### src/rtl/uart_tx_fifo.sv
// uart_tx_fifo: FIFO-buffered UART transmitter, LSB-first, parametrised width,
// baud divisor and stop-bit count. Define UART_TX_PARITY_EN to add a parity bit
// (and the in_parity_odd port) between the data bits and the stop bits.
module uart_tx_fifo #(
  parameter int unsigned DATA_W     = 6,
  parameter int unsigned CLK_DIV    = 16,
  parameter int unsigned STOP_BITS  = 1,
  parameter int unsigned FIFO_DEPTH = 4
) (
  input  logic                          in_clk,
  input  logic                          in_rst,
  input  logic                          in_start,
`ifdef UART_TX_PARITY_EN
  input  logic                          in_parity_odd,
`endif
  input  logic [DATA_W-1:0]             in_data,
  output logic                          out_tx,
  output logic                          out_busy,
  output logic                          out_done,
  output logic                          out_full,
  output logic [$clog2(FIFO_DEPTH):0]   out_level,
  output logic                          out_ovf
);

  localparam int unsigned PTR_W    = $clog2(FIFO_DEPTH);
  localparam int unsigned LVL_W    = PTR_W + 1;
  localparam int unsigned BIT_W    = $clog2(DATA_W);
  localparam int unsigned STOP_LEN = STOP_BITS * CLK_DIV;
  // Counter is sized for the longest state (STOP spans all stop bits).
  localparam int unsigned CNT_W    = $clog2(STOP_LEN);

  localparam logic [2:0] IDLE   = 3'd0;
  localparam logic [2:0] START  = 3'd1;
  localparam logic [2:0] DATA   = 3'd2;
  localparam logic [2:0] STOP   = 3'd3;
`ifdef UART_TX_PARITY_EN
  localparam logic [2:0] PARITY = 3'd4;
`endif

  logic [DATA_W-1:0] mem [FIFO_DEPTH];
  logic [PTR_W-1:0]  wr_ptr;
  logic [PTR_W-1:0]  rd_ptr;
  logic [LVL_W-1:0]  level_q;
  logic [LVL_W-1:0]  level_d;
  logic              full_c;
  logic              empty_c;
  logic              push_c;
  logic              pop_c;

  logic [2:0]        state_q;
  logic [2:0]        state_d;
  logic [CNT_W-1:0]  cnt_q;
  logic [CNT_W-1:0]  cnt_d;
  logic [BIT_W-1:0]  bit_q;
  logic [BIT_W-1:0]  bit_d;
  logic [DATA_W-1:0] shift_q;
  logic [DATA_W-1:0] shift_d;
  logic              tx_d;
  logic              done_d;
`ifdef UART_TX_PARITY_EN
  logic              par_q;
  logic              par_d;
`endif

  assign out_level = level_q;

  // FIFO occupancy; fullness is judged on the pre-edge level, so a push while full drops even if a pop happens
  always_comb begin
    full_c  = (level_q == LVL_W'(FIFO_DEPTH));
    empty_c = (level_q == '0);
    push_c  = in_start & ~full_c;
    level_d = level_q + LVL_W'(push_c) - LVL_W'(pop_c);
  end

  // FIFO pointers, level and status flags
  always_ff @(posedge in_clk or negedge in_rst) begin
    if (!in_rst) begin
      wr_ptr   <= '0;
      rd_ptr   <= '0;
      level_q  <= '0;
      out_full <= 1'b0;
      out_ovf  <= 1'b0;
    end else begin
      if (push_c) wr_ptr <= wr_ptr + PTR_W'(1);
      if (pop_c)  rd_ptr <= rd_ptr + PTR_W'(1);
      level_q  <= level_d;
      out_full <= (level_d == LVL_W'(FIFO_DEPTH));
      out_ovf  <= in_start & full_c;
    end
  end

  // FIFO storage; contents need no reset since the level gates every read
  always_ff @(posedge in_clk) begin
    if (push_c) mem[wr_ptr] <= in_data;
  end

  // Next-state logic; line level and done are computed from the next state so they register in step with it
  always_comb begin
    state_d = state_q;
    cnt_d   = cnt_q;
    bit_d   = bit_q;
    shift_d = shift_q;
    pop_c   = 1'b0;
`ifdef UART_TX_PARITY_EN
    par_d   = par_q;
`endif
    case (state_q)
      IDLE: begin
        if (!empty_c) begin
          pop_c   = 1'b1;
          state_d = START;
          cnt_d   = '0;
        end
      end
      START: begin
        if (cnt_q == CNT_W'(CLK_DIV - 1)) begin
          state_d = DATA;
          cnt_d   = '0;
          bit_d   = '0;
        end else begin
          cnt_d = cnt_q + CNT_W'(1);
        end
      end
      DATA: begin
        if (cnt_q == CNT_W'(CLK_DIV - 1)) begin
          cnt_d = '0;
          if (bit_q == BIT_W'(DATA_W - 1)) begin
`ifdef UART_TX_PARITY_EN
            state_d = PARITY;
`else
            state_d = STOP;
`endif
          end else begin
            bit_d   = bit_q + BIT_W'(1);
            shift_d = shift_q >> 1;
          end
        end else begin
          cnt_d = cnt_q + CNT_W'(1);
        end
      end
`ifdef UART_TX_PARITY_EN
      PARITY: begin
        if (cnt_q == CNT_W'(CLK_DIV - 1)) begin
          state_d = STOP;
          cnt_d   = '0;
        end else begin
          cnt_d = cnt_q + CNT_W'(1);
        end
      end
`endif
      STOP: begin
        if (cnt_q == CNT_W'(STOP_LEN - 1)) begin
          cnt_d = '0;
          if (!empty_c) begin
            pop_c   = 1'b1;
            state_d = START;
          end else begin
            state_d = IDLE;
          end
        end else begin
          cnt_d = cnt_q + CNT_W'(1);
        end
      end
      default: begin
        state_d = IDLE;
        cnt_d   = '0;
      end
    endcase

    if (pop_c) begin
      shift_d = mem[rd_ptr];
`ifdef UART_TX_PARITY_EN
      par_d   = (^mem[rd_ptr]) ^ in_parity_odd;
`endif
    end

    case (state_d)
      START:   tx_d = 1'b0;
      DATA:    tx_d = shift_d[0];
`ifdef UART_TX_PARITY_EN
      PARITY:  tx_d = par_d;
`endif
      default: tx_d = 1'b1;
    endcase
    done_d = (state_d == STOP) && (cnt_d == CNT_W'(STOP_LEN - 1));
  end

  // State register and registered line/status outputs; reset drives the line high immediately
  always_ff @(posedge in_clk or negedge in_rst) begin
    if (!in_rst) begin
      state_q  <= IDLE;
      cnt_q    <= '0;
      bit_q    <= '0;
      shift_q  <= '0;
`ifdef UART_TX_PARITY_EN
      par_q    <= 1'b0;
`endif
      out_tx   <= 1'b1;
      out_done <= 1'b0;
      out_busy <= 1'b0;
    end else begin
      state_q  <= state_d;
      cnt_q    <= cnt_d;
      bit_q    <= bit_d;
      shift_q  <= shift_d;
`ifdef UART_TX_PARITY_EN
      par_q    <= par_d;
`endif
      out_tx   <= tx_d;
      out_done <= done_d;
      out_busy <= (state_d != IDLE) || (level_d != '0);
    end
  end

endmodule

### config.mk
export PLATFORM = asap7
export DESIGN_NAME = uart_tx_fifo
export DESIGN_NICKNAME = d
export VERILOG_FILES = /design/src/rtl/uart_tx_fifo.sv
export SDC_FILE = /design/constraint.sdc
export NUM_CORES = 1
export LEC_CHECK = 0
export BUFFER_PORTS_ARGS = -buffer_cell BUFx2_ASAP7_75t_R
export CORE_AREA = 1 1 13.3 13.5
export CORNER = TC
export DETAILED_ROUTE_END_ITERATION = 8
export DIE_AREA = 0 0 14.3 14.5
export HOLD_SLACK_MARGIN = 6.0
export PLACE_DENSITY = 0.43
export SETUP_SLACK_MARGIN = 5.0
export SLEW_MARGIN = 25
export SYNTH_ARGS = -nofsm -noshare
export SYNTH_HDL_FRONTEND = slang
export SYNTH_SLANG_ARGS = --single-unit
### constraint.sdc
# times in ps, capacitances in fF
create_clock -name in_clk -period 560 [get_ports in_clk]
set_input_delay 56 -clock in_clk [delete_from_list [all_inputs] [get_ports in_clk]]
set_output_delay 56 -clock in_clk [all_outputs]
set_load 1 [all_outputs]
After elaboration in Yosys (flattened, before gate mapping)
Memory sizes are Yosys's and may differ from the RTL's.
Cells that the tools add are included.

operators by class
  muxes and demuxes = 24
  reductions and logical operators = 12
  bitwise logic cells = 3
  add/sub/neg operators = 6
  eq/ne operators = 15

operator list
  operator               number
  $mux W3                8
  $mux W6                4
  $eq A3 B2 Y1 const B   4
  $pmux W3 S4            1
  $eq A3 B3 Y1 const B   3
  $eq A4 B4 Y1 const B   2
  $mux W4                2
  $ne A2 B2 Y1 const B   4
  $pmux W4 S2            1
  $eq A3 B1 Y1 const B   2
  $logic_not A3 Y1       2
  $pmux W3 S2            1
  $reduce_bool A2 Y1     3
  $reduce_bool A3 Y1     2
  $mux W1                5
  $add A2 B1 Y2 const B  2
  $add A4 B1 Y4 const B  1
  $pmux W1 S2            2
  $reduce_and A4 Y1      1
  $add A3 B1 Y3          1
  $add A3 B1 Y3 const B  1
  $reduce_and A3 Y1      1
  $reduce_or A3 Y1       1
  $sub A3 B1 Y3          1
  4 further kinds        5

storage, ports and cells
  bits of input ports = 9
  output and inout bits = 8
  memory bits (writable) = 24
  memories = 1
  register bits = 28

memory list
  memory  words  bits a word  rd ports  clocked after memory_dff  wr ports  line  RTL
  mem     4      6            1         0                         1         40    logic [DATA_W-1:0] mem [FIFO_DEPTH];

Logic depth before layout (Yosys ltp)
Gate-level depths: netlist of run 1.

  depth after elaboration = 7
  mapped depth = 11

Least setup slack after synthesis of run 1
Ideal clock, no wire load.

  kind = flip-flop to flip-flop
  start = register cnt_q[0]
  end = register out_busy
  data required time = 551.6 ps
  slack = 155.3 ps
  arrival time = 396.3 ps
  path buffers = 2
  library setup time = 8.4 ps
  cell stages (with the launch flop) = 11
  cell sequence = DFFASRHQNx1 -> BUFx6f -> OR4x1 -> BUFx6f -> AOI211x1 -> XNOR2x2 -> NOR2x1 -> FAx1 -> XNOR2x2 -> XNOR2x2 -> OR4x2

on the way
  cells in the longest elaborated chain, start to end = 6

RTL lines
  item                    line  RTL
  from (decl)             52    logic [CNT_W-1:0] cnt_q;
  from (signal assigned)  203   cnt_q <= cnt_d;
  $eq A4 B4 Y1            152   if (cnt_q == CNT_W'(STOP_LEN - 1)) begin
  $mux W1                 152
  $pmux W1 S2             107   case (state_q)
  $sub A3 B1 Y3           72    level_d = level_q + LVL_W'(push_c) - LVL_W'(pop_c);
  net level_d[2]          44    logic [LVL_W-1:0] level_d;
  $reduce_bool A3 Y1      211   out_busy <= (state_d != IDLE) || (level_d != '0);
  $logic_or A1 B1 Y1      211
  to (signal assigned)    211
  to (decl)               18    output logic out_busy,

The timed path passes the listed nets, and every way through them passes these cells.
A chain may end at the register's enable or synchronous reset.

Final worst setup path of run 1
  start = register cnt_q[1]
  end = register out_busy

on the way
  cells in the longest elaborated chain, start to end = 6

RTL lines
  item                    line
  $eq A4 B4 Y1 (*)        116, 125, 152
  $mux W1                 152
  $pmux W1 S2             107
  $sub A3 B1 Y3           72
  $reduce_bool A3 Y1      211
  $logic_or A1 B1 Y1 (*)  211

Every way passes the cells marked *; elsewhere a longest branch is shown, timed or not.

==> impl_metrics.py, run 1 <==
metrics = {
    "drt": {
        "drtAntennaViolNets": 0,
        "drt-vias-per-instance": 5.694,
        "drcViolationCount": 0,
        "vias": 2255,
        "totalWireLength_um": 614,
        "initialDrtViolationCount": 47,
        "first_pass_iters": 4,
        "wl_per_cell_um": 1.551,
    },
    "power_and_ir_drop": {
        "cellPowerDensity_nw_per_um2": 8573,
        "p_total_uw": 357.7,
        "irDropWorstVdd_uv": 1847,
        "p_leak_nw": 31.46,
    },
    "yosys": {
        "yosysUniqueCellTypes": 34,
        "yosysTopAreaCell": "DFFASRHQNx1",
        "yosys_warnings": 1,
        "ys_ff_latch": 51,
        "synthFlopType": "DFFASRHQNx1",
        "synth.avg_cell_area_sq_um": 0.1395,
        "syn_inst": 263,
        "synth_area_sq_um": 36.70,
        "netlist.area_leader.share_pct": 27.89,
        "async_flop_share_pct": 52.94,
        "ys_seq_area_share_pct": 46.96,
        "synth_area_leaders": "DFFASRHQNx1, DFFHQNx1, NOR2x1, AO21x1, NAND2x1",
    },
    "timing": {
        "slew_headroom_pct": 61.23,
        "finalHoldViolations": 0,
        "setup_violations": 0,
        "worst_pin_slew_ps": 124.1,
        "fin_crit_sh_pct": 74.61,
        "skew_ps": 4.318,
        "finalSetupTns_ps": 0,
        "timing.hold.ws_ps": 10.55,
        "grt_setup_unrepaired": "false",
        "max_freq_ghz": 2.393,
        "drv_slew": 0,
        "fin_crit_ps": 417.8,
    },
    "finish": {
        "mostFrequentLayoutCells": "INVx1, NOR2x1, AO21x1",
        "layoutNonFillerInstCount": 396,
        "drive_gt1_share_pct": 25.99,
        "nNetsFinal": 313,
        "antenna_cells": 0,
        "area_growth_pct": 13.71,
        "final_common_cell": "INVx1",
    },
    "place": {
        "hpwl_um": 428.4,
        "numPortBuffers": 16,
        "place_inst": 386,
        "gp_congestion": 0.5132,
    },
    "floorplan": {
        "num_rows": 46,
        "boundaryPins": 17,
        "core_area_sq_um": 152.2,
        "die_h_um": 14.50,
        "die_area_sq_um": 207.4,
        "start_util_pct": 24.10,
        "die_x_um": 14.30,
    },
    "clocking": {
        "clk_path_buf_depth": 2,
        "clock_sinks": 51,
        "root_buffer": "BUFx4",
        "cts_tree": "built",
        "ctsHoldBuffers": 0,
        "h-tree-depth": 2,
        "clk_latency_ps": 60,
        "cts_buffers": 5,
        "postCtsSetupBuffers": 0,
        "clkTransAtPathRegs_ps": 30,
        "cts_resized": 0,
    },
    "critical_path": {
        "critical_path_class": "reg2reg",
        "cp.arrival_ps": 466,
        "critical_path_required_ps": 608,
        "cp_top_family": "simple AND/OR/NAND/NOR gates",
        "start_kind": "flip-flop",
        "crit_fanout": 10,
        "critical_path_buf_inv_count": 1,
        "cp_slowest_stage_delay_ps": 87,
        "path_cells": "OR4x1 -> AOI211x1 -> BUFx3 -> XNOR2x2 -> NOR2x1 -> FAx1 -> NAND2x1 -> OR4x2",
        "end_kind": "flip-flop",
        "cpMaxStageDelayCell": "DFFASRHQNx1",
    },
    "global_routing": {
        "grt_pass1_wl_mm": 1.006,
        "gr-usage-all-layers_pct": 3.812,
        "grt_max_degree": 28,
        "overflow": 0,
        "grt_pass1_vias": 2106,
    },
    "status": {
        "status": "completed",
    },
    "run": {
        "cap_violations": 0,
    },
    "worst_hold_path": {
        "hold_path_class": "in2async",
    },
}
-- through the flow --
step                      utilization [%]  instance area, sq um  worst slack (ps)
final                               27.41                 41.73             142.2
after floorplan                         -                 37.84             155.3
after detailed placement            26.72                 40.68             141.5
after CTS                           27.22                 41.44             136.8
after global placement              26.72                 40.68             141.4
after global routing                27.41                 41.73             121.1
-- layout make-up --
class,instances,area (sq um)
Sequential cell,51,17.23
Clock buffer,5,0.5103
Tie cell,27,1.181
Multi-Input combinational cell,161,16.65
Inverter,38,1.677
Fill cell,723,110.5
Tap cell,92,2.683
Timing Repair Buffer,19,1.545
Clock inverter,3,0.2479
-- registers in the layout, summed over array words and instances (netlist names) --
name and flops:
out_ovf 1, out_done 1, rd_ptr 2, out_busy 1
wr_ptr 2, out_full 1, out_tx 1, state_q 2
mem 24, bit_q 3, cnt_q 4, out_level 3
shift_q 6
-- worst paths after layout --
check / start / end / slack [ps] / cells after the start
min in group in_clk: in_start / out_ovf / 13 / 2
worst min register to register: shift_q[5] / shift_q[5] / 70 / 2
worst max register to register: cnt_q[1] / out_busy / 142 / 8
worst max-delay path: cnt_q[1] / out_busy / 142 / 8
worst min-delay path: in_rst / cnt_q[3] / 11 / 1
max in group asynchronous: in_rst / out_tx / 492 / 1
-- per-layer routing --
metal / routed length, um / global-route usage (%) / vias to the layer above / share of wire (%)
M6: 0 / 0 / 0 / 0
M4: 29 / 1.547 / 15 / 4.7
M1: - / - / 915 / -
M5: 14 / 1.237 / 2 / 2.3
M2: 284 / 8.834 / 1256 / 46
M3: 285 / 7.058 / 67 / 46
M7: 0 / 0 / - / 0
-- power by group --
group	switching (mW)	internal [mW]
clock network	0.0373	0.0190
registers	0.0286	0.152
logic	0.0563	0.0646
-- cells by family (layout without fill, tap and decap cells) --
logic type      after synthesis  in the layout  share of synthesized area, %
compound gates               71             71                         21.14
xor+xnor                     10             10                         4.410
fa+ha+maj                     1              1                        0.5562
buf+inv                      50             65                         7.549
flops                        51             51                         46.96
other cells                   1             27                        0.1192
simple gates                 79             79                         19.27
-- synthesized netlist by cell type, types with 2 or more instances --
library cell,number
INVx1,37
AO221x1,4
XNOR2x2,8
DFFHQNx1,24
OAI21x1,4
OR4x1,2
AO32x1,2
NAND2x1,20
BUFx6f,3
AND3x1,3
BUFx2,9
AND2x2,6
DFFASRHQNx1,27
OR2x2,5
OA211x2,13
AO21x1,29
NOR2x1,32
OR4x2,2
OR3x1,6
OA21x2,13
No activity file was read; power rests on OpenSTA's default activity.
==> run 2, diff against run 1 <==
--- a/config.mk
+++ b/config.mk
@@ -5,13 +5,14 @@
 export SDC_FILE = /design/constraint.sdc
 export NUM_CORES = 1
 export LEC_CHECK = 0
+export ABC_AREA = 1
 export BUFFER_PORTS_ARGS = -buffer_cell BUFx2_ASAP7_75t_R
-export CORE_AREA = 1 1 13.3 13.5
+export CORE_AREA = 1 1 13.8 14
 export CORNER = TC
 export DETAILED_ROUTE_END_ITERATION = 8
-export DIE_AREA = 0 0 14.3 14.5
+export DIE_AREA = 0 0 14.8 15
 export HOLD_SLACK_MARGIN = 6.0
-export PLACE_DENSITY = 0.43
+export PLACE_DENSITY = 0.45
 export SETUP_SLACK_MARGIN = 5.0
 export SLEW_MARGIN = 25
 export SYNTH_ARGS = -nofsm -noshare
==> constraint.sdc (replaced) <==
# times in ps, capacitances in fF
create_clock -name in_clk -period 350 [get_ports in_clk]
set_input_delay 35 -clock in_clk [delete_from_list [all_inputs] [get_ports in_clk]]
set_output_delay 35 -clock in_clk [all_outputs]
set_load 1 [all_outputs]
==> impl_metrics.py, run 2 <==
metrics = {
    "yosys": {
        "syn_inst": 292,
        "synth_area_leaders": "DFFASRHQNx1, DFFHQNx1, NAND2x1, AO21x1, OA21x2",
        "synthFlopType": "DFFASRHQNx1",
        "yosysUniqueCellTypes": 28,
        "yosysTopAreaCell": "DFFASRHQNx1",
        "yosys.area_share.adder_pct": 0.5095,
        "netlist.area_leader.share_pct": 25.55,
        "synth-compound-area-share_pct": 20.71,
        "synth_area_sq_um": 40.07,
        "async_flop_share_pct": 52.94,
        "synth_xor_area_share_pct": 3.675,
        "synth.avg_cell_area_sq_um": 0.1372,
        "ys_seq_area_share_pct": 43.01,
        "yosys_warnings": 1,
        "synth_comb_area_leader": "simple AND/OR/NAND/NOR gates",
        "ys_ff_latch": 51,
        "synthSimpleGateAreaFrac_pct": 24.71,
        "yosys-top-cells-count": "INVx1, NAND2x1, AO21x1",
    },
    "power_and_ir_drop": {
        "cellPowerDensity_nw_per_um2": 12950,
        "irDropWorstVdd_uv": 2635,
        "p_leak_nw": 37.35,
    },
    "timing": {
        "drv_slew": 0,
        "fin_crit_ps": 320.2,
        "finalHoldViolations": 0,
        "timing.hold.ws_ps": 4.824,
        "worst_pin_slew_ps": 133.9,
        "fin_crit_sh_pct": 91.49,
        "setup_violations": 0,
        "max_freq_ghz": 3.123,
        "grt_setup_unrepaired": "false",
        "skew_ps": 4.822,
        "finalSetupTns_ps": 0,
        "slew_headroom_pct": 58.17,
    },
    "clocking": {
        "root_buffer": "BUFx4",
        "clock_sinks": 51,
        "cts_tree": "built",
        "clkTransAtPathRegs_ps": 31,
        "clk_latency_ps": 61,
        "clk_path_buf_depth": 2,
        "h-tree-depth": 2,
        "cts_buffers": 5,
        "cts_resized": 0,
    },
    "floorplan": {
        "die_area_sq_um": 222.0,
        "num_rows": 47,
        "boundaryPins": 17,
        "die_x_um": 14.80,
        "die_h_um": 15,
        "start_util_pct": 24.77,
        "core_area_sq_um": 161.7,
    },
    "global_routing": {
        "overflow": 0,
        "grt_max_degree": 28,
        "grt_pass1_vias": 2355,
        "gr-usage-all-layers_pct": 4.037,
        "grt_pass1_wl_mm": 1.117,
    },
    "status": {
        "status": "completed",
    },
    "finish": {
        "mostFrequentLayoutCells": "INVx1, NAND2x1, AO21x1",
        "largest_register": "mem",
        "largest_reg_flops": 24,
        "fill_cells": 760,
        "nNetsFinal": 366,
        "area_growth_pct": 17.76,
        "largest_registers": "mem x24, shift_q x6, cnt_q x4",
        "layoutNonFillerInstCount": 451,
        "seq_area_sq_um": 17.23,
        "antenna_cells": 0,
        "drive_gt1_share_pct": 27.73,
        "multiInputGateArea_sq_um": 19.87,
    },
    "drt": {
        "first_pass_iters": 2,
        "wl_per_cell_um": 1.525,
        "totalWireLength_um": 688,
        "drt-vias-per-instance": 5.576,
        "drcViolationCount": 0,
        "initialDrtViolationCount": 47,
        "vias": 2515,
        "drtAntennaViolNets": 0,
    },
    "run": {
        "cap_violations": 0,
    },
    "critical_path": {
        "critical_path_required_ps": 397,
        "reg2reg_from": "out_level[0]",
        "cp_slowest_stage_delay_ps": 83,
        "path_cells": "NAND2x2 -> NOR2x1 -> NOR2x2 -> NAND3x2 -> AOI21x1 -> FAx1 -> INVx1 -> AOI21x1 -> NAND2x1",
        "crit_fanout": 4,
        "cpMaxStageDelayCell": "DFFASRHQNx1",
        "cp.arrival_ps": 368,
        "critical_path_class": "reg2reg",
        "start_kind": "flip-flop",
        "worstSetupStartpoint": "out_level[0]",
        "end_kind": "flip-flop",
        "crit_top_cell": "AOI21x1",
    },
    "place": {
        "place_inst": 429,
        "hpwl_um": 491.5,
        "numPortBuffers": 16,
        "gp_congestion": 0.5027,
    },
    "worst_hold_path": {
        "hold_path_class": "in2async",
    },
}
==> run 2: cell types whose count changed after synthesis, sizes merged, moves of 6 or more <==
cell,before,now
OAI21,4,12
AOI21,0,14
NOR2,32,26
OA21,13,25
XOR2,1,8
XNOR2,9,1
NAND2,20,40
OA211,13,0
NAND3,0,6
==> run 2: path summary, 6_finish.rpt <==
check | cells after the start | endpoint | slack [ps]
hold reg to reg | 2 | mem[3][2] | 64
hold / removal | 2 | cnt_q[2] | 5
min in group in_clk | 3 | mem[0][0] | 13
setup / recovery | 9 | out_busy | 30
max in group asynchronous | 2 | out_tx | 284
setup reg to reg | 9 | out_busy | 30
==> run 2: report_power, final <==
part           switching [mW]  internal, mW
sequential             0.0359         0.235
combinational           0.113         0.122
clock                  0.0627        0.0421
total                   0.212         0.399
==> run 2: metal layers <==
layer  part of all wire, %  wire [um]  up-vias  GRT usage [%]
M4                     4.1         28       16          1.378
M3                      49        334       59          7.688
M1                       -          -     1027              -
M6                       0          0        0              0
M7                       0          0        -              0
M2                      45        311     1413          9.469
M5                     2.0         14        0          1.216
==> run 2: per-stage QoR <==
step                utilization, %  setup WS, ps  total power [mW]  instance area (sq um)
floorplan                        -         7.559            0.4745                  41.20
global placement             27.79         17.05            0.5049                  44.94
detailed placement           27.79         9.138            0.5056                  44.94
CTS                          28.85         9.202            0.6107                  46.66
global route                 29.17         14.59            0.6368                  47.18
finish                       29.17         29.80            0.6111                  47.18
==> run 2: final cells by class <==
type	instances	area share, %
tie	27	2.503
sequential	51	36.53
multi-input combinational	190	42.12
clock inverter	2	0.8962
inverter	41	3.955
timing repair buffer	40	6.675
clock buffer	6	1.514
tap	94	5.810
==> run 2: what timing repair did <==
item,in CTS,in global routing
hold buffers,8,0
setup buffers,0,6
setup endpoints to repair,0,2
hold endpoints to repair,47,0
==> run 2: worst max-delay path, delay by kind of cell (launching register included) <==
family | cells | cell delay, ps
fa+ha+maj | 1 | 60
simple gates | 5 | 99
flops | 1 | 83
compound gates | 2 | 37
buf+inv | 1 | 25
==> run 2: cells by family after synthesis <==
group	after synthesis
AO/OA/AOI/OAI	82
XOR/XNOR	9
adder cells (fa/ha/maj)	1
buffers and inverters	50
flip-flops	51
other	1
AND/OR/NAND/NOR	98
==> run 3, diff against run 2 <==
--- a/config.mk
+++ b/config.mk
@@ -7,14 +7,15 @@
 export LEC_CHECK = 0
 export ABC_AREA = 1
 export BUFFER_PORTS_ARGS = -buffer_cell BUFx2_ASAP7_75t_R
-export CORE_AREA = 1 1 13.8 14
+export CORE_AREA = 1 1 11.4 11.6
 export CORNER = TC
 export DETAILED_ROUTE_END_ITERATION = 8
-export DIE_AREA = 0 0 14.8 15
+export DIE_AREA = 0 0 12.4 12.6
 export HOLD_SLACK_MARGIN = 6.0
-export PLACE_DENSITY = 0.45
+export PLACE_DENSITY = 0.59
 export SETUP_SLACK_MARGIN = 5.0
 export SLEW_MARGIN = 25
 export SYNTH_ARGS = -nofsm -noshare
 export SYNTH_HDL_FRONTEND = slang
 export SYNTH_SLANG_ARGS = --single-unit
+export TNS_END_PERCENT = 5
==> impl_metrics.py, run 3 (synthesis results as in run 2) <==
metrics = {
    "finish": {
        "largest_reg_flops": 24,
        "stdcell_area_sq_um": 46.83,
        "largest_register": "mem",
        "final_common_cell": "BUFx2",
        "largest_registers": "mem x24, shift_q x6, cnt_q x4",
        "nNetsFinal": 372,
        "antenna_cells": 0,
        "drive_gt1_share_pct": 29.20,
        "mostFrequentLayoutCells": "BUFx2, INVx1, NAND2x1",
        "area_growth_pct": 16.88,
    },
    "critical_path": {
        "crit_fanout": 4,
        "rr_endpoint": "out_busy",
        "path_cells": "BUFx6f -> XNOR2x1 -> NAND2x2 -> OAI21x1 -> AOI21x1 -> FAx1 -> INVx1 -> AOI21x1 -> NAND2x1",
        "cp.arrival_ps": 373,
        "start_kind": "flip-flop",
        "reg2reg_from": "state_q[0]",
        "critical_path_buf_inv_count": 2,
        "cp_slowest_stage_delay_ps": 84,
        "crit_top_cell": "AOI21x1",
        "cpMaxStageDelayCell": "DFFASRHQNx1",
        "r2r_slack_ps": 24,
        "critical_path_class": "reg2reg",
        "end_kind": "flip-flop",
        "cp_top_family": "flip-flops",
        "reg2reg_depth": 9,
        "critical_path_required_ps": 397,
    },
    "timing": {
        "worst_pin_slew_ps": 118.2,
        "skew_ps": 7.826,
        "slew_headroom_pct": 63.07,
        "max_freq_ghz": 3.071,
        "finalHoldViolations": 0,
        "fin_crit_ps": 325.6,
        "timing.hold.ws_ps": 16.98,
        "grt_setup_unrepaired": "false",
        "drv_slew": 0,
        "finalSetupTns_ps": 0,
        "fin_crit_sh_pct": 93.03,
        "setup_violations": 0,
    },
    "floorplan": {
        "die_h_um": 12.60,
        "num_rows": 38,
        "die_x_um": 12.40,
        "boundaryPins": 17,
        "die_area_sq_um": 156.2,
        "start_util_pct": 37.66,
        "core_area_sq_um": 106.4,
    },
    "drt": {
        "drt-vias-per-instance": 5.722,
        "wl_per_cell_um": 1.440,
        "vias": 2512,
        "drcViolationCount": 0,
        "drtAntennaViolNets": 0,
        "first_pass_iters": 2,
        "initialDrtViolationCount": 21,
        "totalWireLength_um": 632,
    },
    "global_routing": {
        "grt_max_degree": 27,
        "grt_pass1_wl_mm": 1.072,
        "grt_pass1_vias": 2378,
        "gr-usage-all-layers_pct": 5.214,
        "overflow": 0,
    },
    "power_and_ir_drop": {
        "p_leak_nw": 37.39,
        "p_total_uw": 597.2,
        "cellPowerDensity_nw_per_um2": 12750,
        "irDropWorstVdd_uv": 4687,
    },
    "clocking": {
        "clk_latency_ps": 61,
        "clk_path_buf_depth": 2,
        "clock_sinks": 51,
        "clkTransAtPathRegs_ps": 50,
        "cts_buffers": 5,
        "cts_tree": "built",
        "root_buffer": "BUFx2",
        "h-tree-depth": 2,
    },
    "status": {
        "status": "completed",
    },
    "place": {
        "numPortBuffers": 16,
        "hpwl_um": 460.8,
        "dpl_cell_area_sq_um": 44.24,
        "gp_congestion": 0.5295,
    },
    "worst_hold_path": {
        "hold_path_class": "in2async",
    },
    "run": {
        "cap_violations": 0,
    },
}
[run 3: where the power goes]
group / switching (mW) / internal [mW] / leakage, nW
Clock: 0.0615 / 0.0310 / 0.955
Sequential: 0.0359 / 0.234 / 10.0
Combinational: 0.112 / 0.123 / 26.4
[run 3: worst reg2reg max path: cells and delay by family, from the launching register on]
| family | cells | stage delay, ps |
|---|---|---|
| AND/OR/NAND/NOR | 2 | 35 |
| adder cells (fa/ha/maj) | 1 | 59 |
| XOR/XNOR | 1 | 24 |
| AO/OA/AOI/OAI | 3 | 59 |
| flip-flops | 1 | 84 |
| buffers and inverters | 2 | 54 |
[run 3: cell type report]
cell class                 count  area [sq um]
tie                           27         1.181
inverter                      41         1.866
sequential                    51         17.23
clock inverter                 2        0.2333
tap                           76         2.216
fill                         563         59.54
clock buffer                   6        0.5686
multi-input combinational    190         19.93
timing repair buffer          46         3.601
[run 3: worst max-delay path by stage]
stage	start	to	slack, ps	cells after the start
after detailed placement	state_q[0]	out_busy	7	9
after global routing	state_q[0]	out_busy	9	9
after floorplan	out_level[1]	out_busy	8	9
after global placement	state_q[0]	out_busy	11	9
final	state_q[0]	out_busy	24	9
after CTS	cnt_q[3]	out_busy	14	9
[run 3: per-stage QoR]
stage                     cells  setup slack [ps]  utilization, %
after floorplan             318             7.559               -
after global placement      409             11.35           41.58
after detailed placement    409             6.618           41.58
after CTS                   430             13.70           43.30
after global routing        439             9.301           44.02
final                       439             24.41           44.02
[run 3: what timing repair did]
| action | CTS | global route |
|---|---|---|
| pin swaps | 0 | 2 |
| gates resized for setup | 0 | 1 |
| setup buffers | 1 | 4 |
| endpoints found under the hold margin | 48 | 18 |
| hold buffers | 12 | 5 |
| setup endpoints to repair | 2 | 1 |
[run 3: layer usage]
layer	up-vias	track usage, %	routed length [um]
M7	-	0	0
M6	0	0	0
M5	0	1.371	13
M4	16	1.373	25
M3	52	10.75	327
M2	1405	11.91	265
M1	1039	-	-
